`src/rtl/go_cursor_ctrl_pkg.sv`:
```
// Shared types and helpers for the Go player input front-end: cell encoding,
// cursor directions, UI states and the flat-board cell accessor.
package go_pkg;

  typedef enum logic [1:0] {
    EMPTY = 2'b00,
    BLACK = 2'b01,
    WHITE = 2'b10
  } cell_t;

  typedef enum logic [1:0] {
    UP    = 2'd0,
    DOWN  = 2'd1,
    LEFT  = 2'd2,
    RIGHT = 2'd3
  } dir_t;

  typedef enum logic [2:0] {
    LOCKED = 3'd0,
    IDLE   = 3'd1,
    SEEK   = 3'd2,
    COMMIT = 3'd3,
    DONE   = 3'd4
  } ui_state_t;

  // All-ones move code; users slice off the 2*COORD_W bits they need.
  localparam logic [31:0] PASS_CODE = '1;

  // Widest board the accessor supports (19x19).
  localparam int BOARD_BITS_MAX = 2 * 19 * 19;

  function automatic logic [1:0] cell_at(input logic [BOARD_BITS_MAX-1:0] b,
                                         input int n, input int r, input int c);
    return b[2*(r*n+c) +: 2];
  endfunction

endpackage

```
`src/rtl/go_cursor_ctrl_btn_edge.sv`:
```
// Two-stage input register with rising-edge detect; a held level yields a
// single one-cycle event.
module btn_edge #(
  parameter int W = 6
) (
  input  logic         clk_in,
  input  logic         reset,
  input  logic [W-1:0] level,
  output logic [W-1:0] rise
);

  logic [W-1:0] btn_q;
  logic [W-1:0] btn_d;

  always_ff @(posedge clk_in) begin
    if (reset) begin
      btn_q <= '0;
      btn_d <= '0;
    end else begin
      btn_q <= level;
      btn_d <= btn_q;
    end
  end

  assign rise = btn_q & ~btn_d;

endmodule

```
`src/rtl/go_cursor_ctrl.sv`:
```
// Board cursor controller: turns button events into cursor moves that park on
// empty intersections, and issues one move or pass per turn.
module go_cursor_ctrl
  import go_pkg::*;
#(
  parameter int BOARD_N = 9,
  parameter int COORD_W = 4,
  parameter int WRAP    = 1
) (
  input  logic                         clk_in,
  input  logic                         reset,
  input  logic                         my_turn,
  input  logic                         up,
  input  logic                         down,
  input  logic                         left,
  input  logic                         right,
  input  logic                         make_move,
  input  logic                         pass_btn,
  input  logic [2*BOARD_N*BOARD_N-1:0] board,
  output logic                         locked,
  output logic                         move_ready,
  output logic [2*COORD_W-1:0]         move_out,
  output logic                         is_pass,
  output logic [2*COORD_W-1:0]         cursor,
  output logic                         cursor_valid
);

  localparam logic [COORD_W-1:0] MAX_C  = COORD_W'(BOARD_N - 1);
  localparam logic [COORD_W-1:0] CENTER = COORD_W'(BOARD_N / 2);

  logic [5:0]                rise;
  logic [BOARD_BITS_MAX-1:0] board_ext;
  logic [COORD_W-1:0]        cur_r, cur_c;

  ui_state_t            state, state_nxt;
  dir_t                 seek_dir, dir_nxt, req_dir;
  logic [2*COORD_W-1:0] seek_start, start_nxt, cursor_nxt, move_nxt;
  logic [COORD_W-1:0]   step_cnt, cnt_nxt;
  logic                 pass_nxt, ready_nxt, start_seek;

  // Priority order of the bits is pass, make_move, up, down, left, right.
  btn_edge #(.W(6)) u_btn_edge (
    .clk_in (clk_in),
    .reset  (reset),
    .level  ({pass_btn, make_move, up, down, left, right}),
    .rise   (rise)
  );

  function automatic logic can_step(input dir_t d, input logic [COORD_W-1:0] r,
                                    input logic [COORD_W-1:0] c);
    if (WRAP != 0) return 1'b1;
    case (d)
      UP:      return r != '0;
      DOWN:    return r != MAX_C;
      LEFT:    return c != '0;
      default: return c != MAX_C;
    endcase
  endfunction

  function automatic logic [2*COORD_W-1:0] step_pos(input dir_t d,
                                                    input logic [COORD_W-1:0] r,
                                                    input logic [COORD_W-1:0] c);
    logic [COORD_W-1:0] nr, nc;
    nr = r;
    nc = c;
    case (d)
      UP:      nr = (r == '0)    ? MAX_C : r - 1'b1;
      DOWN:    nr = (r == MAX_C) ? '0    : r + 1'b1;
      LEFT:    nc = (c == '0)    ? MAX_C : c - 1'b1;
      default: nc = (c == MAX_C) ? '0    : c + 1'b1;
    endcase
    return {nr, nc};
  endfunction

  assign board_ext    = BOARD_BITS_MAX'(board);
  assign cur_r        = cursor[2*COORD_W-1:COORD_W];
  assign cur_c        = cursor[COORD_W-1:0];
  assign cursor_valid = (cell_at(board_ext, BOARD_N, int'(cur_r), int'(cur_c)) == EMPTY);
  assign locked       = (state == LOCKED) || (state == DONE);

  always_comb begin
    state_nxt  = state;
    cursor_nxt = cursor;
    start_nxt  = seek_start;
    dir_nxt    = seek_dir;
    cnt_nxt    = step_cnt;
    move_nxt   = move_out;
    pass_nxt   = is_pass;
    ready_nxt  = (state == COMMIT);
    start_seek = 1'b0;
    req_dir    = RIGHT;
    case (state)
      LOCKED: begin
        if (my_turn) begin
          if (cursor_valid) state_nxt = IDLE;
          else              start_seek = 1'b1;
        end
      end
      IDLE: begin
        if (!my_turn) begin
          state_nxt = LOCKED;
        end else if (rise[5]) begin
          state_nxt = COMMIT;
          move_nxt  = PASS_CODE[2*COORD_W-1:0];
          pass_nxt  = 1'b1;
        end else if (rise[4]) begin
          if (cursor_valid) begin
            state_nxt = COMMIT;
            move_nxt  = cursor;
            pass_nxt  = 1'b0;
          end
        end else if (|rise[3:0]) begin
          start_seek = 1'b1;
          req_dir    = rise[3] ? UP : rise[2] ? DOWN : rise[1] ? LEFT : RIGHT;
        end
      end
      SEEK: begin
        if (!my_turn) begin
          state_nxt  = LOCKED;
          cursor_nxt = seek_start;
        end else if (cursor_valid) begin
          state_nxt = IDLE;
        end else if (!can_step(seek_dir, cur_r, cur_c) || step_cnt == MAX_C) begin
          // No empty cell reachable along this line: give up where we began.
          state_nxt  = IDLE;
          cursor_nxt = seek_start;
        end else begin
          cursor_nxt = step_pos(seek_dir, cur_r, cur_c);
          cnt_nxt    = step_cnt + 1'b1;
        end
      end
      COMMIT:  state_nxt = DONE;
      DONE:    if (!my_turn) state_nxt = LOCKED;
      default: state_nxt = LOCKED;
    endcase
    if (start_seek) begin
      state_nxt = SEEK;
      dir_nxt   = req_dir;
      start_nxt = cursor;
      cnt_nxt   = '0;
      if (can_step(req_dir, cur_r, cur_c)) begin
        cursor_nxt = step_pos(req_dir, cur_r, cur_c);
        cnt_nxt    = COORD_W'(1);
      end
    end
  end

  always_ff @(posedge clk_in) begin
    if (reset) begin
      state      <= LOCKED;
      cursor     <= {CENTER, CENTER};
      seek_start <= {CENTER, CENTER};
      seek_dir   <= RIGHT;
      step_cnt   <= '0;
      move_out   <= '0;
      is_pass    <= 1'b0;
      move_ready <= 1'b0;
    end else begin
      state      <= state_nxt;
      cursor     <= cursor_nxt;
      seek_start <= start_nxt;
      seek_dir   <= dir_nxt;
      step_cnt   <= cnt_nxt;
      move_out   <= move_nxt;
      is_pass    <= pass_nxt;
      move_ready <= ready_nxt;
    end
  end

endmodule

```
`config.mk`:
```
export PLATFORM = ihp-sg13g2
export DESIGN_NAME = go_cursor_ctrl
export DESIGN_NICKNAME = d
export VERILOG_FILES = /design/src/rtl/go_cursor_ctrl_pkg.sv /design/src/rtl/go_cursor_ctrl_btn_edge.sv /design/src/rtl/go_cursor_ctrl.sv
export SDC_FILE = /design/constraint.sdc
export NUM_CORES = 1
export LEC_CHECK = 0
export BUFFER_PORTS_ARGS = -buffer_cell sg13g2_buf_2
export CELL_PAD_IN_SITES_DETAIL_PLACEMENT = 1
export CELL_PAD_IN_SITES_GLOBAL_PLACEMENT = 2
export CORE_MARGIN = 25
export CORE_UTILIZATION = 31
export CTS_CLUSTER_DIAMETER = 30
export DETAILED_ROUTE_END_ITERATION = 12
export GPL_TIMING_DRIVEN = 0
export PLACE_DENSITY_LB_ADDON = 0.08
export SLEW_MARGIN = 10
export SYNTH_ARGS = -nofsm -noshare
export SYNTH_HDL_FRONTEND = slang
export SYNTH_HIERARCHICAL = 1
export SYNTH_SLANG_ARGS = --single-unit
```
`constraint.sdc`:
```
create_clock -name clk_in -period 2.9 [get_ports clk_in]
set_input_delay 0.29 -clock clk_in [delete_from_list [all_inputs] [get_ports clk_in]]
set_output_delay 0.29 -clock clk_in [all_outputs]
set_load 0.1 [all_outputs]
```
Yosys cells after proc, flatten, opt, wreduce, memory -nomap -nowiden --
Cells that the tools add are included.
Storage, ports and cells: register bits 47, bits of input ports 171
Cells by class: multiplexer cells 51, shifts and indexed selects 1, bitwise gates (word level) 4, multipliers 1, eq/ne operators 30, reduce and logical (&&, ||, !) cells 22, $add $sub $neg 6
Operators with widths (number):
- $shiftx 722x11->2 | 1
- $mux 8 | 8
- $pmux 4 s2 | 4
- $mux 3 | 10
- $reduce_and 4->1 | 5
- $mux 2 | 8
- $mux 4 | 4
- $mux 1 | 15
- $ne 5x5->1 const B | 3
- $pmux 3 s5 | 1
- $add 4x1->4 const B | 3
- $eq 4x4->1 const B | 3
- $ne 4x4->1 const B | 3
- $reduce_and 6->1 | 2
- $ne 2x2->1 const B | 5
- $add 8x4->9 | 1
- $ne 3x3->1 const B | 3
- $logic_not 4->1 | 2
- $mul 4x4->8 const B | 1
- $reduce_bool 2->1 | 4
- $sub 4x1->4 const B | 2
- $and 6x6->6 | 1
- $eq 3x2->1 const B | 2
- $logic_not 2->1 | 3
- 16 further kinds | 21

Depth between registers and ports, before layout --
Gate-level depths: netlist of run 1.
word-level depth 14, gate-level depth with buffers 17, mapped depth without buffers 11

Cells and area by module --
Netlist of run 1, hierarchy kept.
By module, submodules not included:
- go_cursor_ctrl | cells an instance 584, area an instance 7429.7 sq um, instances 1, seq. area each 1714.6 sq um
- btn_edge | cells an instance 32, area an instance 840.1 sq um, instances 1, seq. area each 587.9 sq um

Least setup slack after synthesis of run 1 --
Ideal clock, no wire load.
path kind register to output, start point reg cursor[1], end point out cursor_valid, required time 2610 ps, arrival time 2395 ps, path slack 215 ps, stages on the path, launching flop included 14, path through dfrbpq_1 buf_4 xnor2_1 buf_4 xnor2_1 buf_8 buf_8 mux4_1 mux4_1 mux2_1 a221oi_1 buf_4 and2_1 inv_1
Between the ends: word-level cells in the longest chain between the ends 3
RTL lines:
- start: declaration | line go_cursor_ctrl.sv:24 | output logic [2*COORD_W-1:0] cursor,
- start signal: assignment | line go_cursor_ctrl.sv:151 | cursor <= {CENTER, CENTER};
- start signal: assignment | line go_cursor_ctrl.sv:160 | cursor <= cursor_nxt;
- $add 8x4->9 | line go_cursor_ctrl_pkg.sv:34 | return b[2*(r*n+c) +: 2];
- $shiftx 722x11->2 | line go_cursor_ctrl_pkg.sv:34
- $logic_not 2->1 | line go_cursor_ctrl.sv:78 | assign cursor_valid = (cell_at(board_ext, BOARD_N, int'(cur_r), int'(cur_c)) == EMPTY);
- end: declaration | line go_cursor_ctrl.sv:25 | output logic cursor_valid
No other way between the ends.

Worst setup path after layout of run 1 --
start point reg cursor[1], end point reg cursor[2]
Between the ends: word-level cells in the longest chain between the ends 8
RTL lines (line):
- $add 8x4->9 (tied with other cells) | go_cursor_ctrl_pkg.sv:34
- $shiftx 722x11->2 (tied with other cells) | go_cursor_ctrl_pkg.sv:34
- $logic_not 2->1 / $pmux 4 s2 (equally long branches) | go_cursor_ctrl.sv:78, go_cursor_ctrl.sv:66
- $mux 1 / $mux 8 (equally long branches) | go_cursor_ctrl.sv:95, go_cursor_ctrl.sv:123
- $mux 1 / $mux 8 (equally long branches) | go_cursor_ctrl.sv:94, go_cursor_ctrl.sv:121
- $pmux 1 s2 / $mux 8 (equally long branches) | go_cursor_ctrl.sv:92, go_cursor_ctrl.sv:118
- $ne 4x2->1 (no source line) (tied with other cells)
- $reduce_and 4->1 (no source line) / $mux 8 (equally long branches)
Parallel ways exist; a longest one is shown, timed or not. The select of a mux whose other input is x is not followed. A chain may end at the register's enable or synchronous reset.

==> results of run 1 <==
[cell usage after synthesis (2+ instances only)]
cell      instances  area, sq um
a221oi_1         21        304.8
buf_2            11        99.79
buf_8             5        117.9
mux2_1            9        163.3
and3_1            6        76.20
nor3_1           23        208.7
nor4_1           16        174.2
nor2b_2          10        127.0
nor2b_1          14        127.0
buf_1            30        217.7
inv_1            25        136.1
nand2b_1          5        45.36
a21oi_1          60        544.3
nand3_1          19        172.4
a22oi_1           8        86.79
nand2_1          55        399.2
or4_1             7        101.6
a21oi_2           2        29.03
dfrbpq_1         47         2302
xor2_1            8        116.1
xnor2_1          15        217.7
and2_1           11        99.79
a21o_1           18        228.6
or3_1             5        63.50
nor2_1           99        718.5
nand4_1           5        54.43
mux4_1           16        609.6
and4_1            2        29.03
tiehi             2        14.52
buf_4             6        87.09
or2_1            10        90.72
o21ai_1          40        362.9
buf_16            2        90.72
[area by class of cell]
cell class              count  area [sq um]
repair buffers            238          2257
inverters                  25         136.1
fillers                  1983         14760
clock buffers               9         212.3
tie cells                  47         341.1
multi-input cells         488          5207
flip-flops and latches     47          2306
clock inverters             1         5.443
plain buffers              53         604.2
[power by group through the flow]
| stage | Clock, mW | Combinational, mW | Sequential, mW |
|---|---|---|---|
| final | 0.398 | 3.03 | 1.04 |
| after global routing | 0.434 | 3.27 | 1.05 |
| after CTS | 0.409 | 2.97 | 1.04 |
| after detailed placement | 0 | 2.76 | 1.04 |
| after global placement | 0 | 2.63 | 1.04 |
| after floorplan | 0 | 1.89 | 1.17 |
[cells by family (layout without fill, tap and decap cells)]
family / after synthesis / after routing
flip-flops: 47 / 47
AND/OR/NAND/NOR: 290 / 290
other: 2 / 47
buffers and inverters: 79 / 326
XOR/XNOR: 23 / 23
AO/OA/AOI/OAI: 150 / 150
multiplexers: 25 / 25
[metrics by stage]
step | instances | area (sq um) | hold WS (ps)
after detailed placement | 884 | 10560 | 274.2
after global routing | 908 | 11070 | 250.7
after floorplan | 661 | 8597 | 251.4
after global placement | 850 | 10310 | 261.4
after CTS | 902 | 10940 | 256.5
final | 908 | 11070 | 271.2
[sequential cells by signal, indices dropped and copies added, names as in the netlist]
signal,count
move_ready,1
seek_start,8
step_cnt,4
move_out,8
u_btn_edge/btn_d,6
state,3
u_btn_edge/btn_q,6
cursor,8
is_pass,1
seek_dir,2
[worst paths after layout]
path,end,slack (ps),depth (start not counted)
hold / removal,u_btn_edge/btn_q[5],270,2
hold reg to reg,u_btn_edge/btn_d[5],280,1
setup reg to reg,cursor[2],170,19
setup / recovery,cursor[2],170,19
[per-layer routing]
| metal | vias to the layer above | routed length (microns) | share of wire |
|---|---|---|---|
| Metal2 | 2404 | 15870 | 0.54 |
| Metal5 | - | 0 | 0 |
| Metal1 | 2754 | - | - |
| Metal3 | 68 | 13020 | 0.45 |
| Metal4 | 0 | 330 | 0.011 |
[repair_timing]
action                     CTS  global route
resized for setup           23            15
setup endpoints to repair   36            24
setup buffers                8             7
gates cloned                 0             0
pin swaps                    2             8
==> summary.md, run 1 <==
| Metric | Value |
|---|---|
| I/O Pins | `191` |
| Cell Area, Synth | `8270 sq um` |
| Most used routing layer | `Metal2` |
| Core Area | `between 20000 and 30000 sq um` |
| Delay-heaviest family, CP | `buffers and inverters` |
| CP max stage cell | `mux4_1` |
| Setup TNS | `0 ps` |
| Grt Metal3 use | `0.1367` |
| Critical path data required time | `2940 ps` |
| Final HPWL DP | `25340 microns` |
| DR DRC count | `0` |
| Routed Antenna Nets | `0` |
| Critical Path Source Type | `flip-flop` |
| Power, Total | `4.462 mW` |
| Worst-path cell chain | `buf_4 -> buf_8 -> xnor2_1 -> buf_4 -> buf_8 -> xnor2_1 -> buf_8 -> buf_4 -> mux4_1 -> mux4_1 -> mux2_1 -> a221oi_1 -> buf_4 -> buf_8 -> buf_8 -> buf_2 -> a21oi_1 -> a221oi_1 -> a21oi_1` |
| Static leakage | `about 890 nW` |
| Final core occ | `0.4285` |
| Max cap viols | `0` |
| Crit Path Max Fanout | `8` |
| Worst hold path class | `in -> reg` |
| Reg2reg start | `cursor[1]` |
| Synth Register Bits | `47` |
| Clk buf depth | `2` |
| Pre-CTS setup slack | `-788.8 ps` |
| Slew @ Worst Pin | `about 890 ps` |
| CTS Sinks | `47` |
| Final #Nets | `about 1100` |
| Seq/Total Area, Yosys | `0.2784` |
| Slew margin rel. | `0.6456` |
| Sw Share | `0.4046` |
| TritonCTS clock tree | `done` |
| Crit path largest cell delay | `240 ps` |
| Fin. Hold Viols | `0` |
| Pre-Repair DR Iteration Count | `4` |
| Clock transition at path regs | `roughly 30 ps` |
| Outcome | `complete, no violations` |
| Kind of critical path | `reg -> reg` |
| TritonCTS Buffers | `9` |
| Antenna Cells | `0` |
| Area delta synth->final | `33.85%` |
| Gr ovfl total | `0` |
| Grt Metal2 use | `0.2084` |
| Synth Flop Type | `dfrbpq_1` |
| Final setup fails | `0` |
| Metal4 Track Usage GR | `0.0008701` |
| Critical Path Most Common Cell | `buf_8` |
| Clock power share | `0.089` |
| Worst Clk Skew | `approximately 3.4 ps` |
| Port bufs | `between 150 and 200` |
| Tap Cells | `0` |
| Vias in the first global route | `approximately 5700` |
| VDD IR-drop max | `a little over 0.02 V` |
| Crit path time final | `between 2000 and 3000 ps` |
| Commonest non-fill, non-tap cell in the layout | `buf_2` |
| First-pass GRT wire length | `roughly 43000 microns` |
| Int Pwr | `2.656 mW` |
| Via Count | `5226` |
| Netlist cell types | `37` |
| XOR/XNOR Fraction of Synth Area | `0.04037` |
| Hold Buf Count CTS | `0` |
| Sequential power share | `0.233` |
| Insertion delay to the later sink of the worst-skew pair | `180 ps` |
| DIE AREA | `between 40000 and 50000 sq um` |
| Fin. max-slew vios | `0` |
| Die width | `213.3 microns` |
| Root Buffer | `buf_8` |
| H-Tree Level Count | `3` |
| Yosys Warn Count | `4` |
| PwrDens | `403.1 nW/um^2` |
| Combinational share of power | `0.678` |
| Initial Utilization | `0.3201` |
| Complex-gate fraction of the synthesized area | `0.1900` |
| Drt wl/cell | `about 32 microns` |
| Critical path buffer and inverter count | `10` |
| Final Routed Wirelength | `between 20000 and 30000 microns` |
| RSZ-0062 raised after global routing | `false` |
| Commonest non-fill, non-tap cells in the layout | `203 x buf_2, 99 x nor2_1, 62 x buf_1, 60 x a21oi_1, 54 x nand2_1` |
| Largest net degree at the start of global routing | `9` |
| Peak Freq | `0.3664 GHz` |
| Post-synthesis mux area share | `0.09347` |
| Hold path startpoint | `pass_btn` |
| Detailed Route Iter0 Violations | `approximately 280` |
| Ratio of cells with drive above 1 in the final layout | `0.2830` |
| GP Congestion | `0.6655` |
| Post-Synthesis Mean Instance Area | `approximately 13 sq um` |
| Syn Inst Count | `between 600 and 700` |
| DR vias/cell | `around 5.8` |
| # rows | `between 40 and 50` |
| Simple-gate portion of the synthesized area | `0.3054` |
| CP arrival | `2770 ps` |
| Max-fanout violation count | `0` |
| Die Height | `213.3 microns` |
| Critical Path End Type | `flip-flop` |
| Final period utilization | `0.9411` |
| Largest family of logic cells by synthesized area | `simple AND/OR/NAND/NOR gates` |
| Switching power | `approximately 1.8 mW` |
| Gr usage total | `0.08463` |
| Initial antenna violation count | `0` |
| Critical Path Source | `cursor[1]` |
| Final worst slack | `between 150 and 200 ps` |
Power figures use the tool's default switching activity.
==> run 2, diff against run 1 <==
Settings changed: SETUP_SLACK_MARGIN set to 0.4.
Clock period 2.9 ns to 2.8 ns, I/O delays scaled along.
==> summary.md, run 2 (synthesized netlist as in run 1, its figures left out) <==
| Metric | Value |
|---|---|
| Outcome | `complete, no violations` |
| Placed cell count | `884 (unchanged)` |
| Final HPWL DP | `25610 microns (+1.1%)` |
| I/O Pins | `191 (unchanged)` |
| Worst hold path class | `in -> reg` |
| Crit path time final | `2640 ps (-89.21 ps)` |
| First-pass GRT wire length | `44550 microns (+3.7%)` |
| Fin. Hold Viols | `0 (unchanged)` |
| Slew @ Worst Pin | `940.1 ps (+51.44 ps)` |
| # rows | `42 (unchanged)` |
| Final #Nets | `1116 (+3.3%)` |
| Detailed Route Iter0 Violations | `232 (-16%)` |
| CTS Sinks | `47 (unchanged)` |
| Insertion delay to the later sink of the worst-skew pair | `180 ps (about the same)` |
| Fill cell count | `1938 (-2.3%)` |
| Clk buf depth | `2 (unchanged)` |
| DR vias/cell | `5.639 (-2.0%)` |
| Critical path data required time | `2850 ps (-90 ps)` |
| Worst Hold End | `u_btn_edge/btn_q[5]` |
| Tap Cells | `0 (unchanged)` |
| Critical Path Source Type | `flip-flop` |
| Port bufs | `189 (unchanged)` |
| Hold path startpoint | `pass_btn` |
| Max cap viols | `0 (unchanged)` |
| Worst Hold Depth | `2 (unchanged)` |
| Setup TNS | `0 ps (unchanged)` |
| Initial antenna violation count | `0 (unchanged)` |
| Antenna Cells | `0 (unchanged)` |
| Via Count | `5357 (+2.5%)` |
| CP arrival | `2690 ps (-80 ps)` |
| TritonCTS clock tree | `done` |
| GP Congestion | `0.6661 (about the same)` |
| Gr ovfl total | `0 (unchanged)` |
| Largest net degree at the start of global routing | `9 (unchanged)` |
| Clock transition at path regs | `30 ps (about the same)` |
| VDD IR-drop max | `0.01134 V (-45%)` |
| Reg2reg setup slack | `160 ps (about the same)` |
| Final Routed Wirelength | `30490 microns (+4.3%)` |
| Die Height | `213.3 microns (unchanged)` |
| H-Tree Level Count | `3 (unchanged)` |
| Final setup fails | `0 (unchanged)` |
| Final cell count without fillers | `950 (+4.6%)` |
| Ratio of cells with drive above 1 in the final layout | `0.3411 (+0.05801)` |
| Pre-CTS setup slack | `-892.2 ps (-103.4 ps)` |
| Drt wl/cell | `32.09 microns (-0.27%)` |
| DIE AREA | `45510 sq um (unchanged)` |
| Die width | `213.3 microns (unchanged)` |
| Static leakage | `838.1 nW (-5.8%)` |
| Final period utilization | `0.9428 (+0.001747)` |
| Fin. max-slew vios | `0 (unchanged)` |
| Gr usage total | `0.08804 (+0.003413)` |
| DR DRC count | `0 (unchanged)` |
| Critical Path Source | `cursor[1]` |
| Initial Utilization | `0.3201 (unchanged)` |
| Peak Freq | `0.3788 GHz (+3.4%)` |
| Kind of critical path | `reg -> reg` |
| Vias in the first global route | `5884 (+2.8%)` |
| Reg2reg start | `cursor[1]` |
| Commonest non-fill, non-tap cell in the layout | `buf_2` |
| Root Buffer | `buf_8` |
| Critical Path End Type | `flip-flop` |
| Final worst slack | `160.1 ps (-10.78 ps)` |
| Cell depth of the worst flop-to-flop path | `22 (+3)` |
| Routed Antenna Nets | `0 (unchanged)` |
| Crit Path Max Fanout | `7 (-1)` |
| Commonest non-fill, non-tap cells in the layout | `210 x buf_2, 93 x nor2_1, 80 x buf_1, 47 x tiehi, 44 x a21oi_1` |
| PwrDens | `480.1 nW/um^2 (+19%)` |
| Largest regs | `cursor (8), move_out (8), seek_start (8)` |
| Area delta synth->final | `45.66%` |
| Reg-to-reg endpoint | `cursor[0]` |
| Slew margin rel. | `0.6251 (-0.02051)` |
| RSZ-0062 raised after global routing | `true` |
| TritonCTS Buffers | `9 (unchanged)` |
| Core Area | `25830 sq um (unchanged)` |
| Max-fanout violation count | `0 (unchanged)` |
| Worst Clk Skew | `5.946 ps (+2.551 ps)` |
| Pre-Repair DR Iteration Count | `5 (+1)` |
==> run 2: cell types whose count changed in the layout (fill, tap and decap cells not counted), sizes merged <==
cell | previous run | this run
buf | 300 | 342
==> run 2: worst max-delay path: stages (launching register included) <==
cell,delay (ps)
dfrbpq_2,190
buf_8,70
buf_8,70
xnor2_1,80
buf_4,110
buf_8,70
xnor2_1,100
buf_8,110
buf_16,70
buf_16,70
mux4_1,210
mux4_1,200
mux2_1,130
a221oi_1,210
buf_4,170
buf_16,80
buf_2,70
buf_8,70
buf_8,60
a21o_1,120
buf_8,90
o21ai_1,80
a21oi_2,90
==> run 2: power by group <==
part | total, mW | switching, mW | internal, mW
registers | 1.08 | 0.0348 | 1.04
clock network | 0.449 | 0.186 | 0.262
logic | 4.26 | 1.94 | 2.32
total | 5.78 | 2.16 | 3.62
==> run 2: timing repair <==
action,in CTS,in global routing
hold buffers,0,0
endpoints found under the setup margin,36,36
pin swaps,33,19
resized for setup,87,38
setup buffers,40,10
==> run 2: through the flow <==
stage	hold slack [ps]	total power, mW	util	instance area (sq um)
3_5_place_dp	263.4	3.954	0.4093	10570
2_1_floorplan	251.4	3.175	-	8611
5_1_grt	229.3	6.098	0.4663	12050
3_3_place_gp	262.0	3.799	0.3997	10330
4_1_cts	228.3	5.418	0.4530	11700
6_report	252.4	5.783	0.4663	12050
==> run 2: area by class of cell <==
class	instances	area, sq um	share of cell area
plain buffers	54	758.4	0.06296
clock buffers	15	255.8	0.02124
clock inverters	1	5.443	0.0004519
inverters	25	141.5	0.01175
multi-input cells	488	5376	0.4463
flip-flops and latches	47	2315	0.1922
tie cells	47	341.1	0.02832
repair buffers	273	2852	0.2368
==> run 2: worst max-delay path by stage <==
| stage | to | slack [ps] | cells past startpoint |
|---|---|---|---|
| finish | cursor[0] | 160 | 22 |
| global route | cursor_valid | -1 | 18 |
| CTS | cursor_valid | 100 | 18 |
| detailed placement | cursor[2] | -890 | 20 |
| global placement | cursor_valid | 20 | 12 |
| floorplan | cursor_valid | 400 | 13 |
==> run 2: layer usage <==
metal	wire (microns)	GRT usage	vias up
Metal5	0	0	-
Metal4	511	0.001160	0
Metal3	12740	0.1341	75
Metal2	17240	0.2270	2444
Metal1	-	-	2838
==> run 3, diff against run 2 <==
Clock period 2.8 ns to 2.7 ns, I/O delays scaled along.
==> summary.md, run 3 (synthesized netlist as in run 1, its figures left out) <==
| Metric | Value |
|---|---|
| Outcome | `complete, no violations` |
| Max-fanout violation count | `0 (unchanged)` |
| Final HPWL DP | `25360 microns (-0.97%)` |
| Port bufs | `189 (unchanged)` |
| Static leakage | `850.9 nW (+1.5%)` |
| Final cell count without fillers | `944 (-0.63%)` |
| Kind of critical path | `reg -> reg` |
| TritonCTS Buffers | `9 (unchanged)` |
| Ratio of cells with drive above 1 in the final layout | `0.3167 (-0.02432)` |
| Via Count | `5399 (+0.78%)` |
| Detailed Route Iter0 Violations | `312 (+34%)` |
| Commonest non-fill, non-tap cell in the layout | `buf_2` |
| Largest regs | `cursor (8), move_out (8), seek_start (8)` |
| Gr usage total | `0.08806 (about the same)` |
| Tap Cells | `0 (unchanged)` |
| Clock transition at path regs | `40 ps (about the same)` |
| Slew margin rel. | `0.6485 (+0.02345)` |
| Worst hold path class | `in -> reg` |
| Die Height | `213.3 microns (unchanged)` |
| Routed Antenna Nets | `0 (unchanged)` |
| I/O Pins | `191 (unchanged)` |
| Gr ovfl total | `0 (unchanged)` |
| Peak Freq | `0.3742 GHz (-1.2%)` |
| Fin. max-slew vios | `0 (unchanged)` |
| Root Buffer | `buf_8` |
| Crit Path Max Fanout | `8 (+1)` |
| DIE AREA | `45510 sq um (unchanged)` |
| Die width | `213.3 microns (unchanged)` |
| Final period utilization | `0.9897 (+0.04689)` |
| PwrDens | `492.5 nW/um^2 (+2.6%)` |
| Critical path data required time | `2740 ps (-110 ps)` |
| Largest net degree at the start of global routing | `9 (unchanged)` |
| Slew @ Worst Pin | `881.3 ps (-58.79 ps)` |
| Drt wl/cell | `32.28 microns (+0.58%)` |
| Fin. Hold Viols | `0 (unchanged)` |
| DR DRC count | `0 (unchanged)` |
| Clk buf depth | `2 (unchanged)` |
| Final setup fails | `0 (unchanged)` |
| First-pass GRT wire length | `44320 microns (-0.52%)` |
| DR vias/cell | `5.719 (+1.4%)` |
| Critical Path Source Type | `flip-flop` |
| TritonCTS clock tree | `done` |
| Final #Nets | `1110 (-0.54%)` |
| Placed cell count | `884 (unchanged)` |
| Cell depth of the worst flop-to-flop path | `21 (-4.5%)` |
| Pre-Repair DR Iteration Count | `4 (-1)` |
| Critical Path End Type | `flip-flop` |
| Insertion delay to the later sink of the worst-skew pair | `190 ps (about the same)` |
| Initial Utilization | `0.3201 (unchanged)` |
| Crit path time final | `2672 ps (+32.31 ps)` |
| CTS Sinks | `47 (unchanged)` |
| Max cap viols | `0 (unchanged)` |
| Final Routed Wirelength | `30470 microns (about the same)` |
| Antenna Cells | `0 (unchanged)` |
| Area delta synth->final | `42.91%` |
| Worst Clk Skew | `6.892 ps (+0.9464 ps)` |
| Worst Hold Depth | `2 (unchanged)` |
| Hold Buf Count CTS | `0 (unchanged)` |
| Commonest non-fill, non-tap cells in the layout | `209 x buf_2, 98 x nor2_1, 82 x buf_1, 50 x a21oi_1, 47 x tiehi` |
| CP arrival | `2710 ps (+20 ps)` |
| # rows | `42 (unchanged)` |
| VDD IR-drop max | `0.02044 V (+80%)` |
| Initial antenna violation count | `0 (unchanged)` |
| Core Area | `25830 sq um (unchanged)` |
| GP Congestion | `0.6551 (-1.7%)` |
| RSZ-0062 raised after global routing | `true` |
| Tightest hold margin | `238.1 ps (-14.30 ps)` |
| Fill cell count | `1938 (unchanged)` |
| H-Tree Level Count | `3 (unchanged)` |
| Vias in the first global route | `5833 (-0.87%)` |
## run 3: cell count changes in the layout (fill, tap and decap cells not counted), sizes merged
cell,before,now
buf,342,336
## run 3: critical path: stages (launching register included)
cell,delay [ps]
dfrbpq_2,190
buf_2,100
buf_8,90
and2_1,90
buf_2,100
nor2_1,50
xor2_1,110
buf_2,100
buf_8,90
buf_2,90
buf_4,100
or4_1,210
nand3_1,60
nand4_1,110
a221oi_1,210
buf_4,170
buf_1,90
buf_8,80
a21oi_1,60
o21ai_1,150
buf_4,170
a221oi_1,90
## run 3: timing repair
item	in CTS	in global routing
setup endpoints to repair	36	36
pin swaps	27	14
resized for setup	73	13
setup buffers	38	6
## run 3: through the flow
stage	cell area, sq um	setup TNS (ps)	power, mW	utilization	setup slack (ps)
floorplan	8638	0	3.320	-	328.0
global placement	10350	-523.2	3.970	0.4008	-87.58
detailed placement	10600	-26450	4.139	0.4103	-949.2
CTS	11700	0	5.670	0.4528	33.88
global route	11820	-1071	6.133	0.4575	-89.37
finish	11820	0	5.821	0.4575	27.83
## run 3: power by group
| part | switching (mW) | internal [mW] |
|---|---|---|
| clock network | 0.199 | 0.271 |
| registers | 0.0355 | 1.08 |
| logic | 1.99 | 2.24 |
| total | 2.23 | 3.59 |
## run 3: worst paths after layout
check                                          from                  end  slack, ps
worst max register to register            cursor[2]          move_out[7]         30
worst max-delay path                      cursor[2]          move_out[7]         30
worst min register to register  u_btn_edge/btn_q[5]  u_btn_edge/btn_d[5]        270
worst min-delay path                       pass_btn  u_btn_edge/btn_q[5]        240
## run 3: layout make-up
cell class,instances,area [sq um],area share
clock buffers,15,255.8,0.02165
clock inverters,1,5.443,0.0004605
plain buffers,54,698.5,0.05910
flip-flops and latches,47,2315,0.1959
tie cells,47,341.1,0.02886
inverters,25,141.5,0.01197
repair buffers,267,2765,0.2340
multi-input cells,488,5296,0.4481
## run 3: metal layers
metal / GRT usage / vias up / routed length (microns) / part of all wire
Metal1: - / 2827 / - / -
Metal2: 0.2272 / 2486 / 17230 / 0.57
Metal3: 0.1341 / 86 / 12750 / 0.42
Metal4: 0.0009667 / 0 / 487 / 0.016
Metal5: 0 / - / 0 / 0
